$ cat config.mk
export PLATFORM = ihp-sg13g2
export DESIGN_NAME = rom_scanner
export DESIGN_NICKNAME = d
export VERILOG_FILES = /design/src/rtl/rom_scanner.sv
export SDC_FILE = /design/constraint.sdc
export NUM_CORES = 1
export LEC_CHECK = 0
export BUFFER_PORTS_ARGS = -buffer_cell sg13g2_buf_4
export CORE_MARGIN = 17
export CORE_UTILIZATION = 59
export DETAILED_ROUTE_END_ITERATION = 16
export PLACE_DENSITY = 0.84
export RECOVER_POWER = 50
export SLEW_MARGIN = 20
export SYNTH_ARGS = -nofsm -noshare
export SYNTH_HDL_FRONTEND = slang
export SYNTH_SLANG_ARGS = --single-unit
$ cat constraint.sdc
create_clock -name clk -period 2.9 [get_ports clk]
set_input_delay 0.58 -clock clk [delete_from_list [all_inputs] [get_ports clk]]
set_output_delay 0.58 -clock clk [all_outputs]
set_load 0.01 [all_outputs]
$ cat src/rtl/rom_scanner.sv
// rom_scanner: walks a wrap-around window of 1-8 words of an 8x4 combinational ROM,
// strobing each word out and accumulating the window's sum and maximum.
module rom_scanner (
    input  logic       clk,
    input  logic       rst,
    input  logic       start,
    input  logic [2:0] start_addr,
    input  logic [2:0] len_m1,
    output logic [2:0] ROM_addr,
    input  logic [3:0] ROM_data,
    output logic [3:0] data_out,
    output logic       data_valid,
    output logic [6:0] sum,
    output logic [3:0] max_val,
    output logic       busy,
    output logic       done
);
    typedef enum logic [1:0] {IDLE, FETCH, DONE} state_t;
    state_t     state_q, state_d;
    logic [2:0] addr_q, addr_d;
    logic [2:0] rem_q, rem_d;
    logic [3:0] data_q, data_d;
    logic       valid_q, valid_d;
    logic [6:0] sum_q, sum_d;
    logic [3:0] max_q, max_d;
    always_comb begin
        state_d = state_q;
        addr_d  = addr_q;
        rem_d   = rem_q;
        data_d  = data_q;
        valid_d = 1'b0;
        sum_d   = sum_q;
        max_d   = max_q;
        if (state_q == IDLE) begin
            if (start) begin
                state_d = FETCH;
                addr_d  = start_addr;
                rem_d   = len_m1;
                sum_d   = 7'd0;
                max_d   = 4'd0;
            end
        end else if (state_q == FETCH) begin
            data_d  = ROM_data;
            valid_d = 1'b1;
            sum_d   = sum_q + {3'd0, ROM_data};
            max_d   = (ROM_data > max_q) ? ROM_data : max_q;
            addr_d  = addr_q + 3'd1;
            state_d = (rem_q == 3'd0) ? DONE : FETCH;
            rem_d   = (rem_q == 3'd0) ? rem_q : rem_q - 3'd1;
        end else begin
            state_d = IDLE;
        end
    end
    always_ff @(posedge clk or posedge rst) begin
        if (rst) begin
            state_q <= IDLE;
            addr_q  <= 3'd0;
            rem_q   <= 3'd0;
            data_q  <= 4'd0;
            valid_q <= 1'b0;
            sum_q   <= 7'd0;
            max_q   <= 4'd0;
        end else begin
            state_q <= state_d;
            addr_q  <= addr_d;
            rem_q   <= rem_d;
            data_q  <= data_d;
            valid_q <= valid_d;
            sum_q   <= sum_d;
            max_q   <= max_d;
        end
    end
    assign ROM_addr   = addr_q;
    assign data_out   = data_q;
    assign data_valid = valid_q;
    assign sum        = sum_q;
    assign max_val    = max_q;
    assign busy       = (state_q == FETCH);
    assign done       = (state_q == DONE);
endmodule

=== Word level (Yosys, flattened, before mapping) ===
Cells that the tools add are included.

* $add $sub $neg: 3
* $lt $le $gt $ge: 1
* Equal/unequal tests: 4
* Mux-type cells: 20
* Bitwise gates (word level): 1
* Reductions and logical operators: 8

{| class="wikitable"
|+ Operator list
! kind !! number
|-
| 3-bit 2-to-1 mux || 7
|-
| 7-bit 2-to-1 mux || 3
|-
| 4-bit 2-to-1 mux || 4
|-
| 2-bit 2-to-1 mux || 4
|-
| 7-bit by 4-bit adder with 7-bit output || 1
|-
| 3-bit AND reduction || 2
|-
| 4-bit > comparator || 1
|-
| 2-bit inequality test (second input constant) || 2
|-
| 2-bit AND reduction || 2
|-
| 2-bit nonzero test || 2
|-
| 3-bit by 1-bit adder with 3-bit output (second input constant) || 1
|-
| 3-bit logical NOT || 1
|-
| 3-bit by 1-bit subtractor with 3-bit output (second input constant) || 1
|-
| 2-bit by 1-bit equality test with 1-bit output (second input constant) || 1
|-
| 2-bit equality test (second input constant) || 1
|-
| 2-bit logical NOT || 1
|-
| 1-bit 2-to-1 mux || 2
|-
| 1-bit NOT || 1
|}

* Register bits after elaboration: 24
* Input port bits: 13
* Output and inout bits: 21

=== Depth between registers and ports, before layout ===
Gate-level depths: netlist of run 1.

* Word-level depth: 4
* Mapped depth: 7
* Gate-level depth less buffers: 7

=== Least setup slack after synthesis of run 1 ===
Ideal clock, no wire load.

* Path kind: in2reg
* Start point: input ROM_data[3]
* End point: register sum_q[6], in the netlist sum[6]
* Arrival time: 1.283 ns
* Path slack: 1.496 ns
* Stages on the path: 7
* Buffers on the path: 1
* Cells stage by stage: buf_8 > a21o_1 > a221oi_1 > nor4_2 > nand2_2 > or4_1 > nand3_1

* Longest elaborated chain between the ends: 3

{| class="wikitable"
|+ Ends and longest elaborated chain
! what !! RTL line !! RTL
|-
| start: declaration || 10 || <nowiki>input logic [3:0] ROM_data,</nowiki>
|-
| 7-bit by 4-bit adder with 7-bit output || 45 || <nowiki>sum_d = sum_q + {3'd0, ROM_data};</nowiki>
|-
| 7-bit 2-to-1 mux || 42 || <nowiki>end else if (state_q == FETCH) begin</nowiki>
|-
| 7-bit 2-to-1 mux || 34 || <nowiki>if (state_q == IDLE) begin</nowiki>
|-
| end signal: assignment || 69 || <nowiki>sum_q <= sum_d;</nowiki>
|-
| end: declaration || 24 || <nowiki>logic [6:0] sum_q, sum_d;</nowiki>
|}

Every way passes these cells. The select of a mux whose other input is x is not followed.
A chain may end at the register's enable or synchronous reset.

=== Worst setup path in the final report of run 1 ===
* Start point: register state_q[1]
* End point: output busy

* Longest elaborated chain between the ends: 1

{| class="wikitable"
|+ Ends and longest elaborated chain
! what !! RTL line !! RTL
|-
| start: declaration || 19 || <nowiki>state_t state_q, state_d;</nowiki>
|-
| start signal: assignment || 64 || <nowiki>state_q <= state_d;</nowiki>
|-
| 2-bit by 1-bit equality test with 1-bit output || 78 || <nowiki>assign busy = (state_q == FETCH);</nowiki>
|-
| end: declaration || 15 || <nowiki>output logic busy,</nowiki>
|}

Every way passes these cells.

==> qor.yml, run 1 <==
route:
  vias: 1317
  drtIter0Drc: 85
  wl_um: 4940
  via_per_inst: 6.30
  wl_metal2_um: 2550
  wire_per_inst_um: 23.6
  metal3WireLength_um: 2160
  antenna_left: 0
  dr.pass1.iters: 4
  drc: 0
  route.metal4.wl_um: 233
yosys:
  synth_commonest_cells: "30 x o21ai_1, 24 x dfrbpq_1, 20 x nand2_1"
  synth_warnings: 1
  syn_area_per_cell_um2: 15.2
  netlist_area_um2: 2540
  syn-instance-count: 167
  seq_area_frac_synth_pct: 46.3
  yosysMostFrequentCell: "o21ai_1"
  yosys-top-cells-area: "dfrbpq_1 46%, o21ai_1 11%, nand2_1 5.7%"
  ys_ff_latch: 24
  synthFlopType: "dfrbpq_1"
  synth_cell_types: 28
  syn-num-nets: 180
  yosysTopAreaCell: "dfrbpq_1"
  synth_top_area_share_pct: 46.3
power:
  p_leak_nw: 75.1
  power.net_switching_mw: 0.491
  powerDensity_nw_per_um2: 488
  pwr-share-clk_pct: 6.9
  total_power_mw: 1.48
  power.internal_mw: 0.987
  ir_worst_vdd_uv: 2620
  seqPwrFrac_pct: 51.4
  combPwrFrac_pct: 41.8
  switching_share_pct: 33.2
floorplan:
  io_pins: 34
  initial_utilization_pct: 64.3
  core_um2: 3950
  die_x_um: 99.6
  die_y_um: 99.6
  tap_cells: 0
  placementRows: 16
  dieArea_um2: 9920
setup_path:
  rr_endpoint: "sum[3]"
  worst-path-max-fanout: 7
  reg2reg_depth: 8
  worstSetupPathType: "reg -> out"
  reg2reg_slack_ps: 1320
  timing.rr.start: "state_q[1]"
  arrival_ps: 1210
  crit_required_ps: 2320
  startpoint_type: "flip-flop"
  worstSetupEndpointType: "output port"
sta:
  hold_viol: 0
  min_period_ps: 1790
  worst_pin_slew_ps: 438
  min_period_over_period_pct: 61.8
  rsz0062_at_grt: "false"
  drv_slew: 0
  drv_fanout: 0
  setup_viol: 0
  slew_headroom_pct: 82.5
  skew_ps: 12.0
  fmax_mhz: 558
  final.setup.tns_ps: 0
cells_and_area:
  area_growth_pct: 19.2
  nFillCells: 182
  antenna_cells: 0
  drive_gt1_share_pct: 15.8
  nets: 224
grt:
  grt.total_usage_pct: 7.49
  antenna_found_initial: 0
  first_global_vias: 1339
  overflow: 0
  grt_pass1_wl_um: 8140
  grt_max_degree: 9
clocking:
  worstSkewPairLatency_ps: 200
  post-cts-setup-buffers: 0
  cts.sinks: 24
  clockBufferDepth: 2
  numCtsBuffers: 5
  ctsHoldBuffers: 0
  cts_max_level: 2
  cts.repair.resized: 0
  clk_pin_slew_worst_paths_ps: 70
  cts_tree: "built"
  clockRootBuffer: "buf_2"
place:
  place.gp.congestion: 0.512
  dp_hpwl_um: 3900
  portBuffers: 33
min_path:
  hold_end: "data_out[2]"
  holdPathStages: 2
  min_path_type: "reg -> reg"
  hold_path_startpoint: "data_out[2]"
job:
  maxCapViolCount: 0
outcome:
  status: "finished clean"
[how the worst max path moves through the flow]
stage / startpoint / endpoint / slack (ps)
4_1_cts: state_q[1] / busy / 1360
5_1_grt: state_q[1] / busy / 1000
6_report: state_q[1] / busy / 1110
3_5_place_dp: ROM_data[3] / sum[6] / 1270
2_1_floorplan: ROM_data[3] / sum[6] / 1500
3_3_place_gp: ROM_data[3] / sum[6] / 1310
[final cells by class]
class	instances	area [µm²]	area share, %
timing repair buffer	43	530	17.5
clock buffer	5	45.4	1.50
inverter	16	87.1	2.88
multi-input combinational	121	1190	39.3
sequential	24	1180	38.8
[cell families (layout without fill, tap and decap cells)]
kind of cell | count (synthesis) | in the layout | synth area share, %
buffers and inverters | 22 | 64 | 6.71
xor gates and xnor gates | 2 | 2 | 1.14
muxes | 4 | 4 | 2.86
AOI/OAI and AO/OA | 54 | 54 | 22.1
and+or+nand+nor | 61 | 61 | 20.9
DFF | 24 | 24 | 46.3
[sequential cells by signal (all words and copies together), names as in the netlist]
name and cells:
sum 7, data_out 4, max_val 4, ROM_addr 3, rem_q 3, state_q 2
data_valid 1
[cell usage in the layout (no fill, tap or decap), drive strengths merged, types with 4 or more instances in the layout]
| cell | synthesis | final |
|---|---|---|
| a21o | 5 | 5 |
| a21oi | 6 | 6 |
| a221oi | 6 | 6 |
| a22oi | 7 | 7 |
| and2 | 4 | 4 |
| buf | 6 | 42 |
| dfrbpq | 24 | 24 |
| dlygate4sd2 | 0 | 6 |
| inv | 16 | 16 |
| mux2 | 4 | 4 |
| nand2 | 22 | 22 |
| nor2 | 11 | 11 |
| nor3 | 6 | 6 |
| o21ai | 30 | 30 |
[metrics by stage]
stage                     worst slack (ps)  cell area, µm²  instances  hold slack [ps]  util (%)
after CTS                             1360            3060        209              308      77.5
after detailed placement              1270            3010        204              288      76.3
after global routing                   998            3030        209              315      76.7
after global placement                1310            3010        204              275      76.3
after floorplan                       1500            2540        167              288         -
final                                 1110            3030        209              297      76.7
[routing by layer]
layer / track usage [%] / share of wire [%]
Metal3: 11.3 / 44
Metal5: 0 / 0
Metal4: 0.701 / 4.7
Metal2: 19.0 / 52
[power groups by stage]
stage	combinational [mW]	clock (mW)	sequential (mW)
CTS	0.636	0.103	0.763
global placement	0.617	0	0.760
floorplan	0.365	0	0.771
global route	0.685	0.117	0.774
finish	0.617	0.101	0.759
detailed placement	0.633	0	0.771
[worst max-delay path, stage by stage (launching register included)]
cell and delay (ps):
dfrbpq_1 240, inv_1 150, nand2_1 250, inv_1 220, buf_4 150
No activity file was read; power rests on OpenSTA's default activity.
==> run 2, diff against run 1 <==
ABC_AREA = 1   (was unset)
CORE_UTILIZATION = 52   (was 59)
PLACE_DENSITY = 0.77   (was 0.84)
clock period = 1.68 ns   (was 2.9 ns; I/O delays follow)
==> run 2 against run 1 <==
Against the previous run:
- design area fell by 11%
- via count fell by 18%
- wire length fell by 18%
- final cell count fell by 11%
- sequential power rose by 70%
- critical path type unchanged
- critical endpoint unchanged
- highest routed layer unchanged
==> qor.yml, run 2 <==
yosys:
  yosys-top-cells-area: "dfrbpq_1 54%, a21oi_1 7.1%, nor2_1 7.0%"  # was dfrbpq_1 46%, o21ai_1 11%, nand2_1 5.7%
  synth_comb_area_leader: "simple AND/OR/NAND/NOR gates"  # was compound AO/OA/AOI/OAI gates
  synth_mux_area_share_pct: 0.835  # was 2.86%
  synth_cell_types: 17  # was 28
  yosysTopAreaCell: "dfrbpq_1"  # unchanged
  yosysMostFrequentCell: "dfrbpq_1"  # was o21ai_1
  synth_xor_area_share_pct: 1.34  # was 1.14%
  syn-num-nets: 157  # was 180
  synth_compound_area_share_pct: 16.2  # was 22.1%
  synthFlopType: "dfrbpq_1"  # unchanged
  synth_top_area_share_pct: 54.1  # was 46.3%
  synth_commonest_cells: "24 x dfrbpq_1, 21 x nor2_1, 20 x nand2_1"  # was 30 x o21ai_1, 24 x dfrbpq_1, 20 x nand2_1
  netlist_area_um2: 2170  # was 2540 µm²
  synth_warnings: 1  # unchanged
  syn-instance-count: 144  # was 167
  synthSimpleGateAreaFrac_pct: 21.8  # was 20.9%
  ys_ff_latch: 24  # unchanged
  syn_area_per_cell_um2: 15.1  # was 15.2 µm²
  seq_area_frac_synth_pct: 54.1  # was 46.3%
cells_and_area:
  fin_util_pct: 69.3  # was 76.7%
  postLayoutCellArea_um2: 2690  # was 3030 µm²
  drive_gt1_share_pct: 19.4  # was 15.8%
  area_growth_pct: 24.0  # was 19.2%
  antenna_cells: 0  # unchanged
  final_common_cell: "dfrbpq_1"  # was o21ai_1
  largest_reg_flops: 7  # unchanged
  final_cell_mix: "24 x dfrbpq_1, 22 x buf_4, 21 x nor2_1"  # was 30 x o21ai_1, 24 x dfrbpq_1, 24 x buf_4
  nets: 201  # was 224
  fin_cells: 186  # was 209
route:
  metal3WireLength_um: 1770  # was 2160 µm
  route.top_layer_used: "Metal4"  # unchanged
  wire_per_inst_um: 21.8  # was 23.6 µm
  drc: 0  # unchanged
  wl_um: 4050  # was 4940 µm
  antenna_left: 0  # unchanged
  wl_metal2_um: 2180  # was 2550 µm
  dr.pass1.iters: 4  # unchanged
  via_per_inst: 5.83  # was 6.30
  vias: 1084  # was 1317
  route.metal4.wl_um: 102  # was 233 µm
  drtIter0Drc: 57  # was 85
setup_path:
  cp.depth: 3  # was 4
  critical_path.startpoint: "state_q[0]"  # was state_q[1]
  path_delay_family: "flip-flops"  # was buffers and inverters
  crit_required_ps: 1340  # was 2320 ps
  worst-path-max-fanout: 8  # was 7
  cp_slowest_cell: "dfrbpq_1"  # was nand2_1
  rr_endpoint: "data_out[1]"  # was sum[3]
  worstSetupEndpointType: "output port"  # unchanged
  cp-endpoint: "busy"  # unchanged
  arrival_ps: 970  # was 1210 ps
  startpoint_type: "flip-flop"  # unchanged
  worstSetupPathType: "reg -> out"  # unchanged
  cp_cell_sequence: "inv_1 -> nor2_1 -> buf_4"  # was inv_1 -> nand2_1 -> inv_1 -> buf_4
  crit_buf_inv: 2  # was 3
  max_stage_delay_ps: 290  # was 250 ps
  reg2reg_slack_ps: 470  # was 1320 ps
  reg2reg_depth: 5  # was 8
  timing.rr.start: "state_q[0]"  # was state_q[1]
clocking:
  cts_max_level: 2  # unchanged
  clockBufferDepth: 2  # unchanged
  clockRootBuffer: "buf_2"  # unchanged
  cts.repair.resized: 0  # unchanged
  worstSkewPairLatency_ps: 190  # was 200 ps
  post-cts-setup-buffers: 0  # unchanged
  cts_tree: "built"  # unchanged
  clk_pin_slew_worst_paths_ps: 60  # was 70 ps
  numCtsBuffers: 5  # unchanged
  ctsHoldBuffers: 0  # unchanged
  cts.sinks: 24  # unchanged
floorplan:
  placementRows: 16  # unchanged
  io_pins: 34  # unchanged
  die_x_um: 98.7  # was 99.6 µm
  dieArea_um2: 9730  # was 9920 µm²
  initial_utilization_pct: 55.9  # was 64.3%
  die_y_um: 98.7  # was 99.6 µm
  core_um2: 3890  # was 3950 µm²
  tap_cells: 0  # unchanged
grt:
  grt_pass1_wl_um: 6780  # was 8140 µm
  antenna_found_initial: 0  # unchanged
  grt.total_usage_pct: 6.48  # was 7.49%
  first_global_vias: 1076  # was 1339
  grt_max_degree: 9  # unchanged
  overflow: 0  # unchanged
sta:
  worst_pin_slew_ps: 303  # was 438 ps
  final.setup.tns_ps: 0  # unchanged
  min_period_ps: 1300
  slew_headroom_pct: 87.9  # was 82.5%
  rsz0062_at_grt: "false"  # unchanged
  hold_viol: 0  # unchanged
  min_period_over_period_pct: 77.5
  skew_ps: 3.84  # was 12.0 ps
  setup_viol: 0  # unchanged
  fmax_mhz: 768
  drv_slew: 0  # unchanged
  drv_fanout: 0  # unchanged
place:
  portBuffers: 33  # unchanged
  dp_cells: 181  # was 204
  place.gp.congestion: 0.459  # was 0.512
  placed_area_um2: 2680  # was 3010 µm²
  dp_hpwl_um: 3270  # was 3900 µm
power:
  ir_worst_vdd_uv: 5800  # was 2620 µV
  p_leak_nw: 92.4  # was 75.1 nW
  powerDensity_nw_per_um2: 886  # was 488 nW/µm²
outcome:
  status: "finished clean"  # unchanged
min_path:
  min_path_type: "in -> reg"  # was reg -> reg
job:
  maxCapViolCount: 0  # unchanged
[run 2: worst min-delay path, stage by stage]
cell and delay [ps]:
buf_4 60, nand2_1 30, a22oi_1 50
[run 2: cell families after synthesis]
logic type,count (synthesis)
and+or+nand+nor,59
AOI/OAI and AO/OA,37
DFF,24
buffers and inverters,21
xor gates and xnor gates,2
muxes,1
[run 2: cell type report]
| type | count | area (µm²) |
|---|---|---|
| Inverter | 18 | 98.0 |
| Sequential cell | 24 | 1180 |
| Multi-Input combinational cell | 99 | 873 |
| Clock buffer | 5 | 45.4 |
| Fill cell | 186 | 1200 |
| Timing Repair Buffer | 40 | 503 |
[run 2: worst min-delay path by stage]
stage                        startpoint     endpoint  slack, ps  cells past startpoint
after floorplan                rem_q[2]     rem_q[2]        290                      2
after global placement      data_out[0]  data_out[0]        300                      2
after detailed placement    data_out[0]  data_out[0]        300                      2
after CTS                 start_addr[0]  ROM_addr[0]        310                      3
after global routing      start_addr[0]  ROM_addr[0]        290                      3
final                     start_addr[0]  ROM_addr[0]        310                      3
[run 2: report_power, final]
group	switching, mW	internal [mW]
combinational	0.510	0.418
clock	0.110	0.0596
sequential	0.129	1.16
[run 2: through the flow]
stage / worst slack (ps) / hold slack, ps / power [mW]
6_report: 377 / 312 / 2.39
2_1_floorplan: 582 / 292 / 1.84
5_1_grt: 227 / 287 / 2.57
3_5_place_dp: 396 / 295 / 2.29
4_1_cts: 349 / 305 / 2.46
3_3_place_gp: 453 / 297 / 2.26
[run 2: metal layers]
metal | vias to the layer above | GRT usage (%)
Metal4 | 0 | 0
Metal2 | 493 | 16.9
Metal1 | 572 | -
Metal5 | - | 0
Metal3 | 19 | 9.86
==> run 3, diff against run 2 <==
clock period = 1.2 ns   (was 1.68 ns; I/O delays follow)
==> run 3 against run 2 <==
Against the previous run:
- non-clock buffer count is 5 higher
- register-to-register slack worse by 350 ps
- largest cell class unchanged
- sequential power is 40% higher
- largest power group unchanged
- core utilization is 1.4 points higher
- power is 43% higher
- critical endpoint is now sum[6]
- worst hold slack worse by 110 ps
- die area stayed put
==> qor.yml, run 3 (same netlist as run 2, synthesis figures left out) <==
grt:
  use_metal4_pct: 0.204  # was 0%
  grt_pass1_wl_um: 6840  # was 6780 µm
  grt_use_metal3_pct: 9.86  # unchanged
  antenna_found_initial: 0  # unchanged
  overflow: 0  # unchanged
  grt_max_degree: 9  # unchanged
  grt_use_metal2_pct: 16.9  # unchanged
  top_usage_layer: "Metal2"  # unchanged
  first_global_vias: 1093  # was 1076
  grt.total_usage_pct: 6.52  # was 6.48%
place:
  place.gp.congestion: 0.461  # was 0.459
  portBuffers: 33  # unchanged
  dp_hpwl_um: 3300  # was 3270 µm
route:
  via_per_inst: 5.59  # was 5.83
  wire_per_inst_um: 21.7  # was 21.8 µm
  wl_metal2_um: 2340  # was 2180 µm
  drtIter0Drc: 62  # was 57
  route.metal4.wl_um: 56  # was 102 µm
  antenna_left: 0  # unchanged
  vias: 1067  # was 1084
  wl_um: 4140  # was 4050 µm
  metal3WireLength_um: 1750  # was 1770 µm
  drc: 0  # unchanged
  dr.pass1.iters: 4  # unchanged
setup_path:
  reg2reg_slack_ps: 120  # was 470 ps
  arrival_ps: 1160  # was 970 ps
  critical_path.startpoint: "sum[0]"  # was state_q[0]
  startpoint_type: "flip-flop"  # unchanged
  reg2reg_depth: 10  # was 5
  worst-path-max-fanout: 4  # was 8
  crit_required_ps: 1280  # was 1340 ps
  worstSetupEndpointType: "flip-flop"  # was output port
  timing.rr.start: "sum[0]"  # was state_q[0]
  rr_endpoint: "sum[6]"  # was data_out[1]
  worstSetupPathType: "reg -> reg"  # was reg -> out
sta:
  drv_slew: 0  # unchanged
  setup_viol: 0  # unchanged
  skew_ps: 4.23  # was 3.84 ps
  min_period_ps: 1080
  rsz0062_at_grt: "false"  # unchanged
  slew_headroom_pct: 87.2  # was 87.9%
  hold_viol: 0  # unchanged
  drv_fanout: 0  # unchanged
  min_period_over_period_pct: 90.0
  final.setup.tns_ps: 0  # unchanged
  fmax_mhz: 926
  worst_pin_slew_ps: 322  # was 303 ps
clocking:
  clockBufferDepth: 2  # unchanged
  numCtsBuffers: 5  # unchanged
  clk_pin_slew_worst_paths_ps: 70  # was 60 ps
  cts_tree: "built"  # unchanged
  cts.sinks: 24  # unchanged
  post-cts-setup-buffers: 0  # unchanged
  clockRootBuffer: "buf_2"  # unchanged
  worstSkewPairLatency_ps: 200  # was 190 ps
  cts_max_level: 2  # unchanged
floorplan:
  dieArea_um2: 9730  # unchanged
  io_pins: 34  # unchanged
  die_x_um: 98.7  # unchanged
  die_y_um: 98.7  # unchanged
  placementRows: 16  # unchanged
  tap_cells: 0  # unchanged
  core_um2: 3890  # unchanged
  initial_utilization_pct: 55.9  # unchanged
cells_and_area:
  largest_reg_flops: 7  # unchanged
  fin_util_pct: 70.7  # was 69.3%
  nFillCells: 186  # unchanged
  nets: 206  # was 201
  final_common_cell: "buf_4"  # was dfrbpq_1
  antenna_cells: 0  # unchanged
  final_cell_mix: "25 x buf_4, 23 x dfrbpq_1, 20 x nor2_1, 20 x nand2_1, 18 x inv_1"  # was 24 x dfrbpq_1, 22 x buf_4, 21 x nor2_1
  drive_gt1_share_pct: 21.5  # was 19.4%
  area_growth_pct: 26.5  # was 24.0%
outcome:
  status: "finished clean"  # unchanged
min_path:
  hold_path_startpoint: "start_addr[1]"  # was start_addr[0]
  min_path_type: "in -> reg"  # unchanged
  hold_end: "ROM_addr[1]"  # was ROM_addr[0]
  holdPathStages: 3  # unchanged
power:
  powerDensity_nw_per_um2: 1240  # was 886 nW/µm²
  total_power_mw: 3.42  # was 2.39 mW
  p_leak_nw: 88.5  # was 92.4 nW
  ir_worst_vdd_uv: 11400  # was 5800 µV
job:
  maxCapViolCount: 0  # unchanged
-- run 3: final cells by class --
class,count,area [µm²],area share (%)
clock buffer,5,45.4,1.65
inverter,18,98.0,3.56
multi-input combinational,99,876,31.9
sequential,24,1180,42.8
timing repair buffer,45,553,20.1
-- run 3: worst max-delay path by stage --
stage / to / depth (start not counted) / slack, ps
after detailed placement: sum[6] / 11 / 10
after global routing: sum[6] / 10 / 1
after global placement: sum[6] / 11 / 60
after CTS: busy / 3 / 20
after floorplan: sum[6] / 10 / 200
final: sum[6] / 10 / 120
-- run 3: timing repair --
| action | 4_1_cts | 5_1_grt |
|---|---|---|
| resized for setup | 0 | 2 |
| hold buffers | 0 | 0 |
| hold endpoints to repair | 0 | 0 |
| endpoints found under the setup margin | 0 | 2 |
-- run 3: where the power goes --
part / total [mW] / internal [mW] / switching [mW]
clock: 0.247 / 0.0836 / 0.163
sequential: 1.81 / 1.63 / 0.181
combinational: 1.36 / 0.629 / 0.734
total: 3.42 / 2.34 / 1.08
-- run 3: worst max-delay path: stages (launching register included) --
cell and delay, ps:
dfrbpq_2 220, nand2_2 70, o21ai_1 140, nand2_2 80
nand2_2 40, nand2_2 50, nand2_2 50, nand3_1 140
nor2_2 70, nor2_1 40, nor2_1 50
-- run 3: per-layer routing --
metal   up-vias  part of all wire (%)
Metal1      581                     -
Metal2      474                    56
Metal3       12                    42
Metal4        0                   1.4
Metal5        -                     0
-- run 3: metrics by stage --
step | cell area, µm² | hold slack (ps) | setup WS [ps] | instances
after global routing | 2750 | 184 | 1.24 | 191
after floorplan | 2170 | 292 | 198 | 144
after detailed placement | 2710 | 301 | 13.6 | 186
final | 2750 | 203 | 120 | 191
after CTS | 2760 | 201 | 17.8 | 191
after global placement | 2710 | 298 | 63.6 | 186
